### src/rtl/seg_scan_if.sv
// Signal bundle between the scan controller, the shared bin_to_seg decoder and the display pins.
// master = the scan controller; slave = the surrounding board logic.
interface seg_scan_if;
   logic [15:0] digits;
   logic        blank_lz;
   logic        blink_en;
   logic        colon_en;
   logic [6:0]  seg_in;
   logic [3:0]  dig_bin;
   logic [6:0]  seg_out;
   logic [3:0]  an;
   logic        dp;

   modport master (
      input  digits, blank_lz, blink_en, colon_en, seg_in,
      output dig_bin, seg_out, an, dp
   );

   modport slave (
      output digits, blank_lz, blink_en, colon_en, seg_in,
      input  dig_bin, seg_out, an, dp
   );
endinterface

### src/rtl/seg_scan_ctrl.sv
// Four-digit multiplexed 7-segment scan controller with frame-aligned capture,
// leading-zero blanking, whole-display blink and a colon on digit 2.
module seg_scan_ctrl #(
   parameter int REFRESH_DIV  = 50000,
   parameter int DEAD         = 2,
   parameter int BLINK_FRAMES = 64
) (
   input logic       clk,
   input logic       rst,
   seg_scan_if.master bus
);

   localparam int CNT_W = (REFRESH_DIV > 1) ? $clog2(REFRESH_DIV) : 1;
   localparam int FRM_W = (BLINK_FRAMES > 1) ? $clog2(BLINK_FRAMES) : 1;
   localparam logic [CNT_W-1:0] CNT_LAST = CNT_W'(REFRESH_DIV - 1);
   localparam logic [FRM_W-1:0] FRM_LAST = FRM_W'(BLINK_FRAMES - 1);

   logic [CNT_W-1:0] cnt_q, cnt_d;
   logic [1:0]       idx_q, idx_d;
   logic [15:0]      shadow_q, shadow_d;
   logic [FRM_W-1:0] frm_q, frm_d;
   logic             phase_q, phase_d;

   logic tick, frame_end;
   logic dead_done, lz_blank, blink_blank, visible;

   assign tick      = (cnt_q == CNT_LAST);
   assign frame_end = tick && (idx_q == 2'd3);

   // NOTE: every next-state variable gets a default first so no path leaves it unassigned (no latch).
   always_comb begin
      cnt_d    = tick ? '0 : cnt_q + CNT_W'(1);
      idx_d    = tick ? idx_q + 2'd1 : idx_q;
      shadow_d = frame_end ? bus.digits : shadow_q;
      frm_d    = frm_q;
      phase_d  = phase_q;
      if (frame_end) begin
         if (frm_q == FRM_LAST) begin
            frm_d   = '0;
            phase_d = ~phase_q;
         end else begin
            frm_d = frm_q + FRM_W'(1);
         end
      end
   end

   // NOTE: reset is synchronous and wins over every other update; state uses non-blocking assignment.
   always_ff @(posedge clk) begin
      if (rst) begin
         cnt_q    <= '0;
         idx_q    <= '0;
         shadow_q <= '0;
         frm_q    <= '0;
         phase_q  <= 1'b0;
      end else begin
         cnt_q    <= cnt_d;
         idx_q    <= idx_d;
         shadow_q <= shadow_d;
         frm_q    <= frm_d;
         phase_q  <= phase_d;
      end
   end

   // With no dead time every cycle of the slot is lit; avoids a trivially-true compare.
   if (DEAD == 0) begin : g_no_dead
      assign dead_done = 1'b1;
   end else begin : g_dead
      assign dead_done = (cnt_q >= CNT_W'(DEAD));
   end

   assign lz_blank    = bus.blank_lz &&
                        (((idx_q == 2'd3) && (shadow_q[15:12] == 4'd0)) ||
                         ((idx_q == 2'd2) && (shadow_q[15:8]  == 8'd0)));
   assign blink_blank = bus.blink_en && phase_q;
   assign visible     = dead_done && !lz_blank && !blink_blank;

   assign bus.dig_bin = shadow_q[{idx_q, 2'b00} +: 4];
   assign bus.an      = visible ? ~(4'b0001 << idx_q) : 4'b1111;
   assign bus.seg_out = visible ? bus.seg_in : 7'b1111111;
   assign bus.dp      = ~(visible && (idx_q == 2'd2) && bus.colon_en);

endmodule
### src/flat_wrapper.sv
// flat-port wrapper written by rule: the top's interface ports become plain ports
module seg_scan_ctrl_flat 
#(
   parameter int REFRESH_DIV  = 50000,
   parameter int DEAD         = 2,
   parameter int BLINK_FRAMES = 64
)
  (clk, rst, bus_digits, bus_blank_lz, bus_blink_en, bus_colon_en, bus_seg_in, bus_dig_bin, bus_seg_out, bus_an, bus_dp);
  seg_scan_if bus_i ();
  input logic clk;
  input logic rst;
  input wire logic [$bits(bus_i.digits)-1:0] bus_digits;
  input wire logic [$bits(bus_i.blank_lz)-1:0] bus_blank_lz;
  input wire logic [$bits(bus_i.blink_en)-1:0] bus_blink_en;
  input wire logic [$bits(bus_i.colon_en)-1:0] bus_colon_en;
  input wire logic [$bits(bus_i.seg_in)-1:0] bus_seg_in;
  output wire logic [$bits(bus_i.dig_bin)-1:0] bus_dig_bin;
  output wire logic [$bits(bus_i.seg_out)-1:0] bus_seg_out;
  output wire logic [$bits(bus_i.an)-1:0] bus_an;
  output wire logic [$bits(bus_i.dp)-1:0] bus_dp;
  assign bus_i.digits = bus_digits;
  assign bus_i.blank_lz = bus_blank_lz;
  assign bus_i.blink_en = bus_blink_en;
  assign bus_i.colon_en = bus_colon_en;
  assign bus_i.seg_in = bus_seg_in;
  assign bus_dig_bin = bus_i.dig_bin;
  assign bus_seg_out = bus_i.seg_out;
  assign bus_an = bus_i.an;
  assign bus_dp = bus_i.dp;
  seg_scan_ctrl #(.REFRESH_DIV(REFRESH_DIV), .DEAD(DEAD), .BLINK_FRAMES(BLINK_FRAMES)) u_core (.clk(clk), .rst(rst), .bus(bus_i));
endmodule
### config.mk
export PLATFORM = asap7
export DESIGN_NAME = seg_scan_ctrl_flat
export DESIGN_NICKNAME = d
export VERILOG_FILES = /design/src/rtl/seg_scan_if.sv /design/src/rtl/seg_scan_ctrl.sv /design/src/flat_wrapper.sv
export SDC_FILE = /design/constraint.sdc
export NUM_CORES = 1
export LEC_CHECK = 0
export ABC_AREA = 1
export BUFFER_PORTS_ARGS = -buffer_cell BUFx4_ASAP7_75t_R
export CAP_MARGIN = 10
export CORE_AREA = 2.5 2.5 12.6 10.8
export CORNER = BC
export DETAILED_ROUTE_END_ITERATION = 10
export DIE_AREA = 0 0 15.1 13.3
export PLACE_DENSITY = 0.63
export SLEW_MARGIN = 10
export SYNTH_ARGS = -nofsm -noshare
export SYNTH_HDL_FRONTEND = slang
export SYNTH_SLANG_ARGS = --single-unit
### constraint.sdc
# times in ps, capacitances in fF
create_clock -name clk -period 520 [get_ports clk]
set_clock_uncertainty 15 [all_clocks]
set_input_delay 104 -clock clk [delete_from_list [all_inputs] [get_ports clk]]
set_output_delay 104 -clock clk [all_outputs]
set_load 5 [all_outputs]
==> flow_summary.json, run 1 <==
{
  "die_h_um": 13.3,
  "areaGrowthSynthToFinish_pct": 16.9,
  "dr.first_iter.drc_count": 44,
  "grt_pass1_wl_um": 1060,
  "endpoint_kind": "primary output",
  "clkTransAtPathRegs_ps": 32,
  "ys_ff_latch": 41,
  "cts_setup_buffers": 0,
  "p_total_w": 0.000244,
  "synth_ff_type": "DFFHQNx1",
  "fin_hold_ws_ps": 26.7,
  "dp_hpwl_um": 515,
  "slew_headroom_pct": 45.6,
  "layout_min_cycle_time_ps": 357,
  "h-tree-depth": 2,
  "clkLatencyLatePin_ps": 42,
  "track_usage_pct": 4.02,
  "ios": 44,
  "post-route-drc-count": 0,
  "numCtsBuffers": 5,
  "yosysSeqAreaShare_pct": 33.7,
  "num_rows": 30,
  "outcome": "complete, no violations",
  "wl_per_cell_um": 1.70,
  "grt_pass1_vias": 2191,
  "initial_utilization_pct": 43.7,
  "synthDistinctLibCells": 31,
  "antennaDiodeCount": 0,
  "clock_path_buffers": 2,
  "final-hold-violation-count": 0,
  "yosys-top-cells-area": "DFFHQNx1, NAND2x1, NOR2x1",
  "hold_class": "reg -> reg",
  "tritoncts": "done",
  "ant_nets": 0,
  "final_util_pct": 51.0,
  "tns_ps": 0,
  "cts.sinks": 41,
  "rsz0062_at_grt": "no",
  "path_class": "reg -> out",
  "setup_violations": 0,
  "synth_top_area_share_pct": 33.7,
  "r2r_setup_slack_ps": 256,
  "holdBufCountCts": 0,
  "synthTopCellsByCount": "INVx1, NAND2x1, DFFHQNx1",
  "path_max_fanout": 12,
  "power.leakage_nw": 24.9,
  "nFillCells": 433,
  "dpl_cell_area_um2": 40.4,
  "final_cell_area_um2": 41.5,
  "maxCapViolations": 0,
  "yosys_warnings": 1,
  "syn_avg_cell_area_um2": 0.126,
  "cts_resized": 0,
  "peakVddDrop_mv": 2.30,
  "syn_nets": 310,
  "fin_nets": 350,
  "die_area_um2": 201,
  "async_flop_share_pct": 0,
  "worstPathRequired_ps": 401,
  "drive_gt1_share_pct": 24.1,
  "crit_arrival_ps": 238,
  "fmax_mhz": 2800,
  "place_congestion": 0.542,
  "die_w_um": 15.1,
  "viasPerCell": 5.86,
  "power_density_nw_per_um2": 5870,
  "grt_max_degree": 40,
  "wl_um": 650,
  "syn_inst": 282,
  "period_share_pct": 68.6,
  "synth_area_leader_cell": "DFFHQNx1",
  "worstMarginPinSlew_ps": 174,
  "route.vias.total": 2243,
  "io_buffer_count": 43,
  "dr.pass1.iters": 2,
  "coreArea_um2": 81.4,
  "yosysMostFrequentCell": "INVx1",
  "drv_slew": 0,
  "overflow": 0,
  "syn-cell-area_um2": 35.5,
  "cts_root_buf": "BUFx2",
  "start_kind": "flop"
}
registers in the layout (all words and copies together) (netlist names):
signal,count
u_core.shadow_q,16
u_core.cnt_q,16
u_core.frm_q,6
u_core.idx_q,2
u_core.phase_q,1
area by class of cell:
| class | instances | area [µm²] | share of cell area (%) |
|---|---|---|---|
| sequential | 41 | 12.0 | 28.8 |
| inverter | 51 | 2.27 | 5.48 |
| timing repair buffer | 43 | 4.39 | 10.6 |
| tap | 60 | 1.75 | 4.21 |
| clock inverter | 1 | 0.117 | 0.281 |
| multi-input combinational | 180 | 20.0 | 48.2 |
| clock buffer | 7 | 1.04 | 2.49 |
where the power goes:
group | total, W | internal, W | switching (W)
Combinational | 0.0000247 | 0.0000121 | 0.0000125
Sequential | 0.000120 | 0.000119 | 0.000000971
Clock | 0.0000992 | 0.0000538 | 0.0000454
Total | 0.000244 | 0.000185 | 0.0000589
critical path, cell delays in order, from the launching register on:
cell and delay (ps):
DFFHQNx1 60, AND4x1 28, NAND2x1 8, OAI21x1 11
NOR2x1 40, NAND3x1 20, BUFx4 25
placed cells by master (no fill, tap or decap):
| master | n |
|---|---|
| NAND3x2 | 1 |
| DFFHQNx1 | 41 |
| NOR2x2 | 5 |
| AND3x1 | 15 |
| AOI21x1 | 12 |
| OAI21x1 | 6 |
| AO221x1 | 4 |
| BUFx4 | 43 |
| XOR2x2 | 4 |
| INVx1 | 49 |
| NAND2x1 | 42 |
| AOI211x1 | 17 |
| AO22x1 | 4 |
| BUFx12 | 1 |
| XNOR2x2 | 1 |
| OA21x2 | 2 |
| AND2x2 | 6 |
| OR3x1 | 1 |
| INVx6 | 1 |
| NAND3x1 | 4 |
| NAND2x2 | 5 |
| BUFx24 | 1 |
| NOR2x1 | 38 |
| INVx2 | 1 |
| AND4x1 | 2 |
| BUFx2 | 5 |
| OR4x1 | 3 |
| AND2x4 | 1 |
| AO21x1 | 4 |
| INVx3 | 1 |
| NOR3x1 | 3 |
per-layer routing:
layer | part of all wire (%) | routed length (µm) | GRT usage (%) | vias up
M1 | - | - | - | 975
M2 | 50 | 323 | 10.6 | 1157
M3 | 39 | 252 | 6.22 | 81
M4 | 6.0 | 39 | 1.29 | 30
M5 | 5.4 | 35 | 1.71 | 0
M6 | 0 | 0 | 0 | 0
M7 | 0 | 0 | 0 | -
path summary, 6_finish.rpt:
path                                   start                              end  depth (start not counted)
max              u_core.cnt_q[12]$_SDFF_PP0_                           bus_dp                          6
min          u_core.shadow_q[1]$_SDFFE_PP0P_  u_core.shadow_q[1]$_SDFFE_PP0P_                          1
max reg2reg       u_core.cnt_q[7]$_SDFF_PP0_     u_core.frm_q[0]$_SDFFE_PP0P_                          7
min reg2reg  u_core.shadow_q[1]$_SDFFE_PP0P_  u_core.shadow_q[1]$_SDFFE_PP0P_                          1
cell families after synthesis:
logic type	synth area share, %
simple gates	35.1
buf+inv	10.1
compound gates	19.0
flops	33.7
xor+xnor	2.26
through the flow:
stage               std cells  worst slack, ps
floorplan                 282              216
global placement          375              176
detailed placement        375              174
CTS                       383              161
global route              383              150
finish                    383              163
Power figures use the tool's default switching activity.
==> run 2: changes to the inputs <==
PLACE_DENSITY = 0.65   (was 0.63)
clock period = 310 ps   (was 520 ps; I/O delays follow)
==> run 2 against run 1 <==
Compared with the run above: cell count up 1.0%; largest cell class unchanged; sequential share of layout area about the same; core utilization down 0.072 points; worst hold slack worse by 3.2 ps; combinational power up 68%; first-iteration DRC count up 32%; global-route usage about the same; via count up 0.49%; clock power up 5%.
==> flow_summary.json, run 2 (synthesis results as in run 1) <==
{
  "clkTransAtPathRegs_ps": 29,
  "hold_class": "in -> reg",
  "dp_hpwl_um": 518,
  "power_density_nw_per_um2": 8350,
  "critPathBufInv": 1,
  "dpl_cell_area_um2": 40.8,
  "path_class": "reg -> out",
  "crit_path_max_incr_delay_ps": 60,
  "dr.first_iter.drc_count": 58,
  "h-tree-depth": 2,
  "grt_max_degree": 26,
  "track_usage_pct": 3.99,
  "viasPerCell": 5.82,
  "die_h_um": 13.3,
  "start_kind": "flop",
  "crit_chain": "NAND2x2 -> NOR2x2 -> NAND2x1 -> OAI21x1 -> NOR2x2 -> NAND3x1 -> BUFx4",
  "drive_gt1_share_pct": 25.4,
  "clkLatencyLatePin_ps": 40,
  "tritoncts": "done",
  "maxCapViolations": 0,
  "io_buffer_count": 43,
  "wl_m4_um": 46,
  "endpoint_kind": "primary output",
  "tns_ps": 0,
  "wl_um": 640,
  "die_w_um": 15.1,
  "top_regs": "u_core.cnt_q (16), u_core.shadow_q (16), u_core.frm_q (6)",
  "post-route-drc-count": 0,
  "wl_m2_um": 315,
  "cts.sinks": 41,
  "nFillCells": 432,
  "ant_nets": 0,
  "path_common_cell": "NOR2x2",
  "fmax_mhz": 3440,
  "cp_slowest_cell": "DFFHQNx1",
  "mostFrequentLayoutCells": "INVx1, BUFx4, NAND2x1",
  "outcome": "complete, no violations",
  "ios": 44,
  "path_delay_family": "simple AND/OR/NAND/NOR gates",
  "fin_nets": 354,
  "path_max_fanout": 12,
  "drv_slew": 0,
  "numCtsBuffers": 5,
  "worstMarginPinSlew_ps": 75.6,
  "antennaDiodeCount": 0,
  "power.leakage_nw": 25.1,
  "route.vias.total": 2254,
  "crit_arrival_ps": 214,
  "initial_utilization_pct": 43.7,
  "num_rows": 30,
  "layout_commonest_cell": "INVx1",
  "clock_path_buffers": 2,
  "final-hold-violation-count": 0,
  "areaGrowthSynthToFinish_pct": 16.7,
  "final_cell_area_um2": 41.5,
  "coreArea_um2": 81.4,
  "period_share_pct": 93.9,
  "peakVddDrop_mv": 2.25,
  "worstPathRequired_ps": 233,
  "cts_root_buf": "BUFx2",
  "setup_violations": 0,
  "place_congestion": 0.536,
  "grt_pass1_vias": 2174,
  "slew_headroom_pct": 76.4,
  "grt_pass1_wl_um": 1050,
  "rsz0062_at_grt": "no",
  "layout_min_cycle_time_ps": 291,
  "cts_setup_buffers": 0,
  "holdBufCountCts": 0,
  "overflow": 0,
  "dr.pass1.iters": 2,
  "die_area_um2": 201,
  "wl_m3_um": 248,
  "wl_per_cell_um": 1.65,
  "cts_resized": 1
}
-- run 2: power breakdown --
group / leakage (nW) / internal (W) / switching [W] / total (W)
clock: 0.397 / 0.0000355 / 0.0000681 / 0.000104
sequential: 6.75 / 0.000199 / 0.00000164 / 0.000201
combinational: 18.0 / 0.0000204 / 0.0000213 / 0.0000416
-- run 2: path summary, 6_finish.rpt --
path / start / endpoint / slack [ps] / cells after the start
min reg2reg: u_core.shadow_q[15]$_SDFFE_PP0P_ / u_core.shadow_q[15]$_SDFFE_PP0P_ / 26 / 1
max: u_core.cnt_q[11]$_SDFF_PP0_ / bus_dp / 19 / 7
min: bus_digits[6] / u_core.shadow_q[6]$_SDFFE_PP0P_ / 24 / 3
max reg2reg: u_core.cnt_q[11]$_SDFF_PP0_ / u_core.shadow_q[6]$_SDFFE_PP0P_ / 77 / 8
-- run 2: layout make-up --
cell class	instances	area, µm²	area share (%)
timing repair buffer	47	4.80	11.6
tap	60	1.75	4.22
clock buffer	7	0.554	1.34
inverter	51	2.27	5.49
multi-input combinational	180	20.0	48.4
sequential	41	12.0	28.8
clock inverter	1	0.0729	0.176
-- run 2: stage by stage --
step | setup WS, ps | total power (W) | utilization [%] | hold slack [ps] | instances
after floorplan | 75.0 | 0.000231 | - | 24.0 | 282
after global placement | 46.1 | 0.000250 | 50.1 | 25.3 | 379
after detailed placement | 46.0 | 0.000251 | 50.1 | 25.2 | 379
after CTS | 16.7 | 0.000349 | 50.9 | 22.6 | 387
after global routing | 6.27 | 0.000357 | 50.9 | 21.1 | 387
final | 19.0 | 0.000346 | 50.9 | 23.5 | 387
-- run 2: worst min-delay path: cells and delay by family --
| family | cells | cell delay, ps |
|---|---|---|
| buffers and inverters | 1 | 16 |
| and+or+nand+nor | 1 | 8 |
| AOI/OAI and AO/OA | 1 | 7 |
-- run 2: per-layer routing --
layer	vias to the layer above	share of wire, %	track usage [%]
M7	-	0	0
M5	0	4.7	1.57
M4	31	7.2	1.48
M2	1163	49	10.3
M3	77	39	6.29
M1	983	-	-
M6	0	0	0
==> run 3: changes to the inputs <==
CORE_AREA = 2.5 2.5 14.1 9.7   (was 2.5 2.5 12.6 10.8)
DIE_AREA = 0 0 16.6 12.2   (was 0 0 15.1 13.3)
PLACE_DENSITY = 0.66   (was 0.65)
==> run 3 against run 2 <==
Compared with the run above: sequential power is essentially flat; worst hold slack got worse by 1.4 ps; sequential cell count stayed put; setup slack lost 3.2 ps; sequential share of layout area rose by 0.13 points; routed wire length grew 4.8%; first-iteration DRC count down 24%; critical path depth unchanged; final area fell by 0.46%; critical path type unchanged; critical endpoint is now bus_an[2].
==> flow_summary.json, run 3 (synthesis results as in run 1) <==
{
  "die_area_um2": 203,
  "route.vias.total": 2311,
  "maxCapViolations": 0,
  "final-hold-violation-count": 0,
  "crit_path_max_incr_delay_ps": 57,
  "dr.first_iter.drc_count": 44,
  "r2r_start": "u_core.cnt_q[11]$_SDFF_PP0_",
  "cts_root_buf": "BUFx4",
  "holdBufCountCts": 0,
  "layout_min_cycle_time_ps": 294,
  "worstPathRequired_ps": 233,
  "top_regs": "u_core.cnt_q (16), u_core.shadow_q (16), u_core.frm_q (6)",
  "reg2reg_depth": 8,
  "areaGrowthSynthToFinish_pct": 16.2,
  "hp-start": "bus_digits[14]",
  "grt_pass1_wl_um": 1090,
  "ios": 44,
  "cts.sinks": 41,
  "io_buffer_count": 43,
  "fin_nets": 353,
  "wl_per_cell_um": 1.79,
  "cts_setup_buffers": 0,
  "die_w_um": 16.6,
  "clkLatencyLatePin_ps": 42,
  "tns_ps": 0,
  "post-route-drc-count": 0,
  "slew_headroom_pct": 66.7,
  "ant_nets": 0,
  "power.leakage_nw": 25.2,
  "dr.pass1.iters": 3,
  "hold_path_end": "u_core.shadow_q[14]$_SDFFE_PP0P_",
  "num_rows": 25,
  "grt_pass1_vias": 2173,
  "r2r-end": "u_core.shadow_q[1]$_SDFFE_PP0P_",
  "fin_hold_ws_ps": 22.1,
  "place_congestion": 0.517,
  "clkTransAtPathRegs_ps": 19,
  "dp_hpwl_um": 544,
  "fmax_mhz": 3400,
  "initial_utilization_pct": 45.5,
  "rsz0062_at_grt": "no",
  "drv_slew": 0,
  "tritoncts": "done",
  "power_density_nw_per_um2": 9010,
  "path_max_fanout": 12,
  "period_share_pct": 94.9,
  "setup_violations": 0,
  "crit_arrival_ps": 217,
  "endpoint_kind": "primary output",
  "peakVddDrop_mv": 2.27,
  "grt_max_degree": 26,
  "viasPerCell": 6.16,
  "h-tree-depth": 2,
  "antennaDiodeCount": 0,
  "start_kind": "flop",
  "numCtsBuffers": 5,
  "hold_class": "in -> reg",
  "path_class": "reg -> out",
  "mostFrequentLayoutCells": "INVx1, BUFx4, NAND2x1",
  "cp_slowest_cell": "DFFHQNx1",
  "wl_um": 671,
  "dpl_cell_area_um2": 40.4,
  "track_usage_pct": 4.15,
  "holdPathStages": 3,
  "die_h_um": 12.2,
  "clock_path_buffers": 2,
  "drive_gt1_share_pct": 24.9,
  "coreArea_um2": 78.0,
  "layout_commonest_cell": "INVx1",
  "worstMarginPinSlew_ps": 107,
  "crit_chain": "NAND2x2 -> NOR2x2 -> NAND2x1 -> OAI21x1 -> NOR2x2 -> NAND2x1 -> BUFx4",
  "final_cell_area_um2": 41.3,
  "overflow": 0,
  "outcome": "complete, no violations",
  "r2r_setup_slack_ps": 66
}
==> run 3: layout make-up <==
type / instances / area, µm²
sequential: 41 / 12.0
tap: 50 / 1.46
multi-input combinational: 180 / 20.0
clock inverter: 1 / 0.0729
clock buffer: 6 / 0.744
fill: 428 / 36.7
timing repair buffer: 46 / 4.71
inverter: 51 / 2.27
==> run 3: power by group <==
part | switching (W) | leakage [nW] | internal (W)
Clock | 0.0000664 | 0.658 | 0.0000622
Sequential | 0.00000166 | 6.75 | 0.000199
Combinational | 0.0000216 | 17.8 | 0.0000204
==> run 3: metal layers <==
layer / vias up / wire [µm] / global-route usage (%)
M1: 980 / - / -
M2: 1209 / 344 / 11.2
M3: 100 / 249 / 6.20
M4: 22 / 51 / 1.62
M5: 0 / 26 / 1.25
M6: 0 / 0 / 0
M7: - / 0 / 0
==> run 3: per-stage QoR <==
stage / utilization [%] / total power (W) / setup slack [ps] / cells
finish: 52.9 / 0.000372 / 15.8 / 375
global route: 52.9 / 0.000381 / 7.02 / 375
CTS: 52.9 / 0.000375 / 14.3 / 375
detailed placement: 51.8 / 0.000251 / 43.6 / 368
global placement: 51.8 / 0.000251 / 45.6 / 368
floorplan: - / 0.000231 / 75.0 / 282
==> run 3: how the worst max path moves through the flow <==
stage	start	endpoint	slack, ps	depth (start not counted)
2_1_floorplan	u_core.cnt_q[11]$_SDFF_PP0_	bus_an[0]	75	7
3_3_place_gp	u_core.cnt_q[11]$_SDFF_PP0_	bus_dp	46	7
3_5_place_dp	u_core.cnt_q[12]$_SDFF_PP0_	bus_dp	44	6
4_1_cts	u_core.cnt_q[11]$_SDFF_PP0_	bus_dp	14	7
5_1_grt	u_core.cnt_q[11]$_SDFF_PP0_	bus_seg_out[1]	7	7
6_report	u_core.cnt_q[11]$_SDFF_PP0_	bus_an[2]	16	7
==> run 3: worst max-delay path: cells and delay by family (launching register included) <==
kind	cells	cell delay (ps)
and+or+nand+nor	5	79
DFF	1	57
AOI/OAI and AO/OA	1	11
buffers and inverters	1	23
==> run 3: what timing repair did <==
| action | 4_1_cts | 5_1_grt |
|---|---|---|
| endpoints found under the setup margin | 12 | 0 |
| gates resized for setup | 1 | 0 |
| hold endpoints to repair | 0 | 0 |
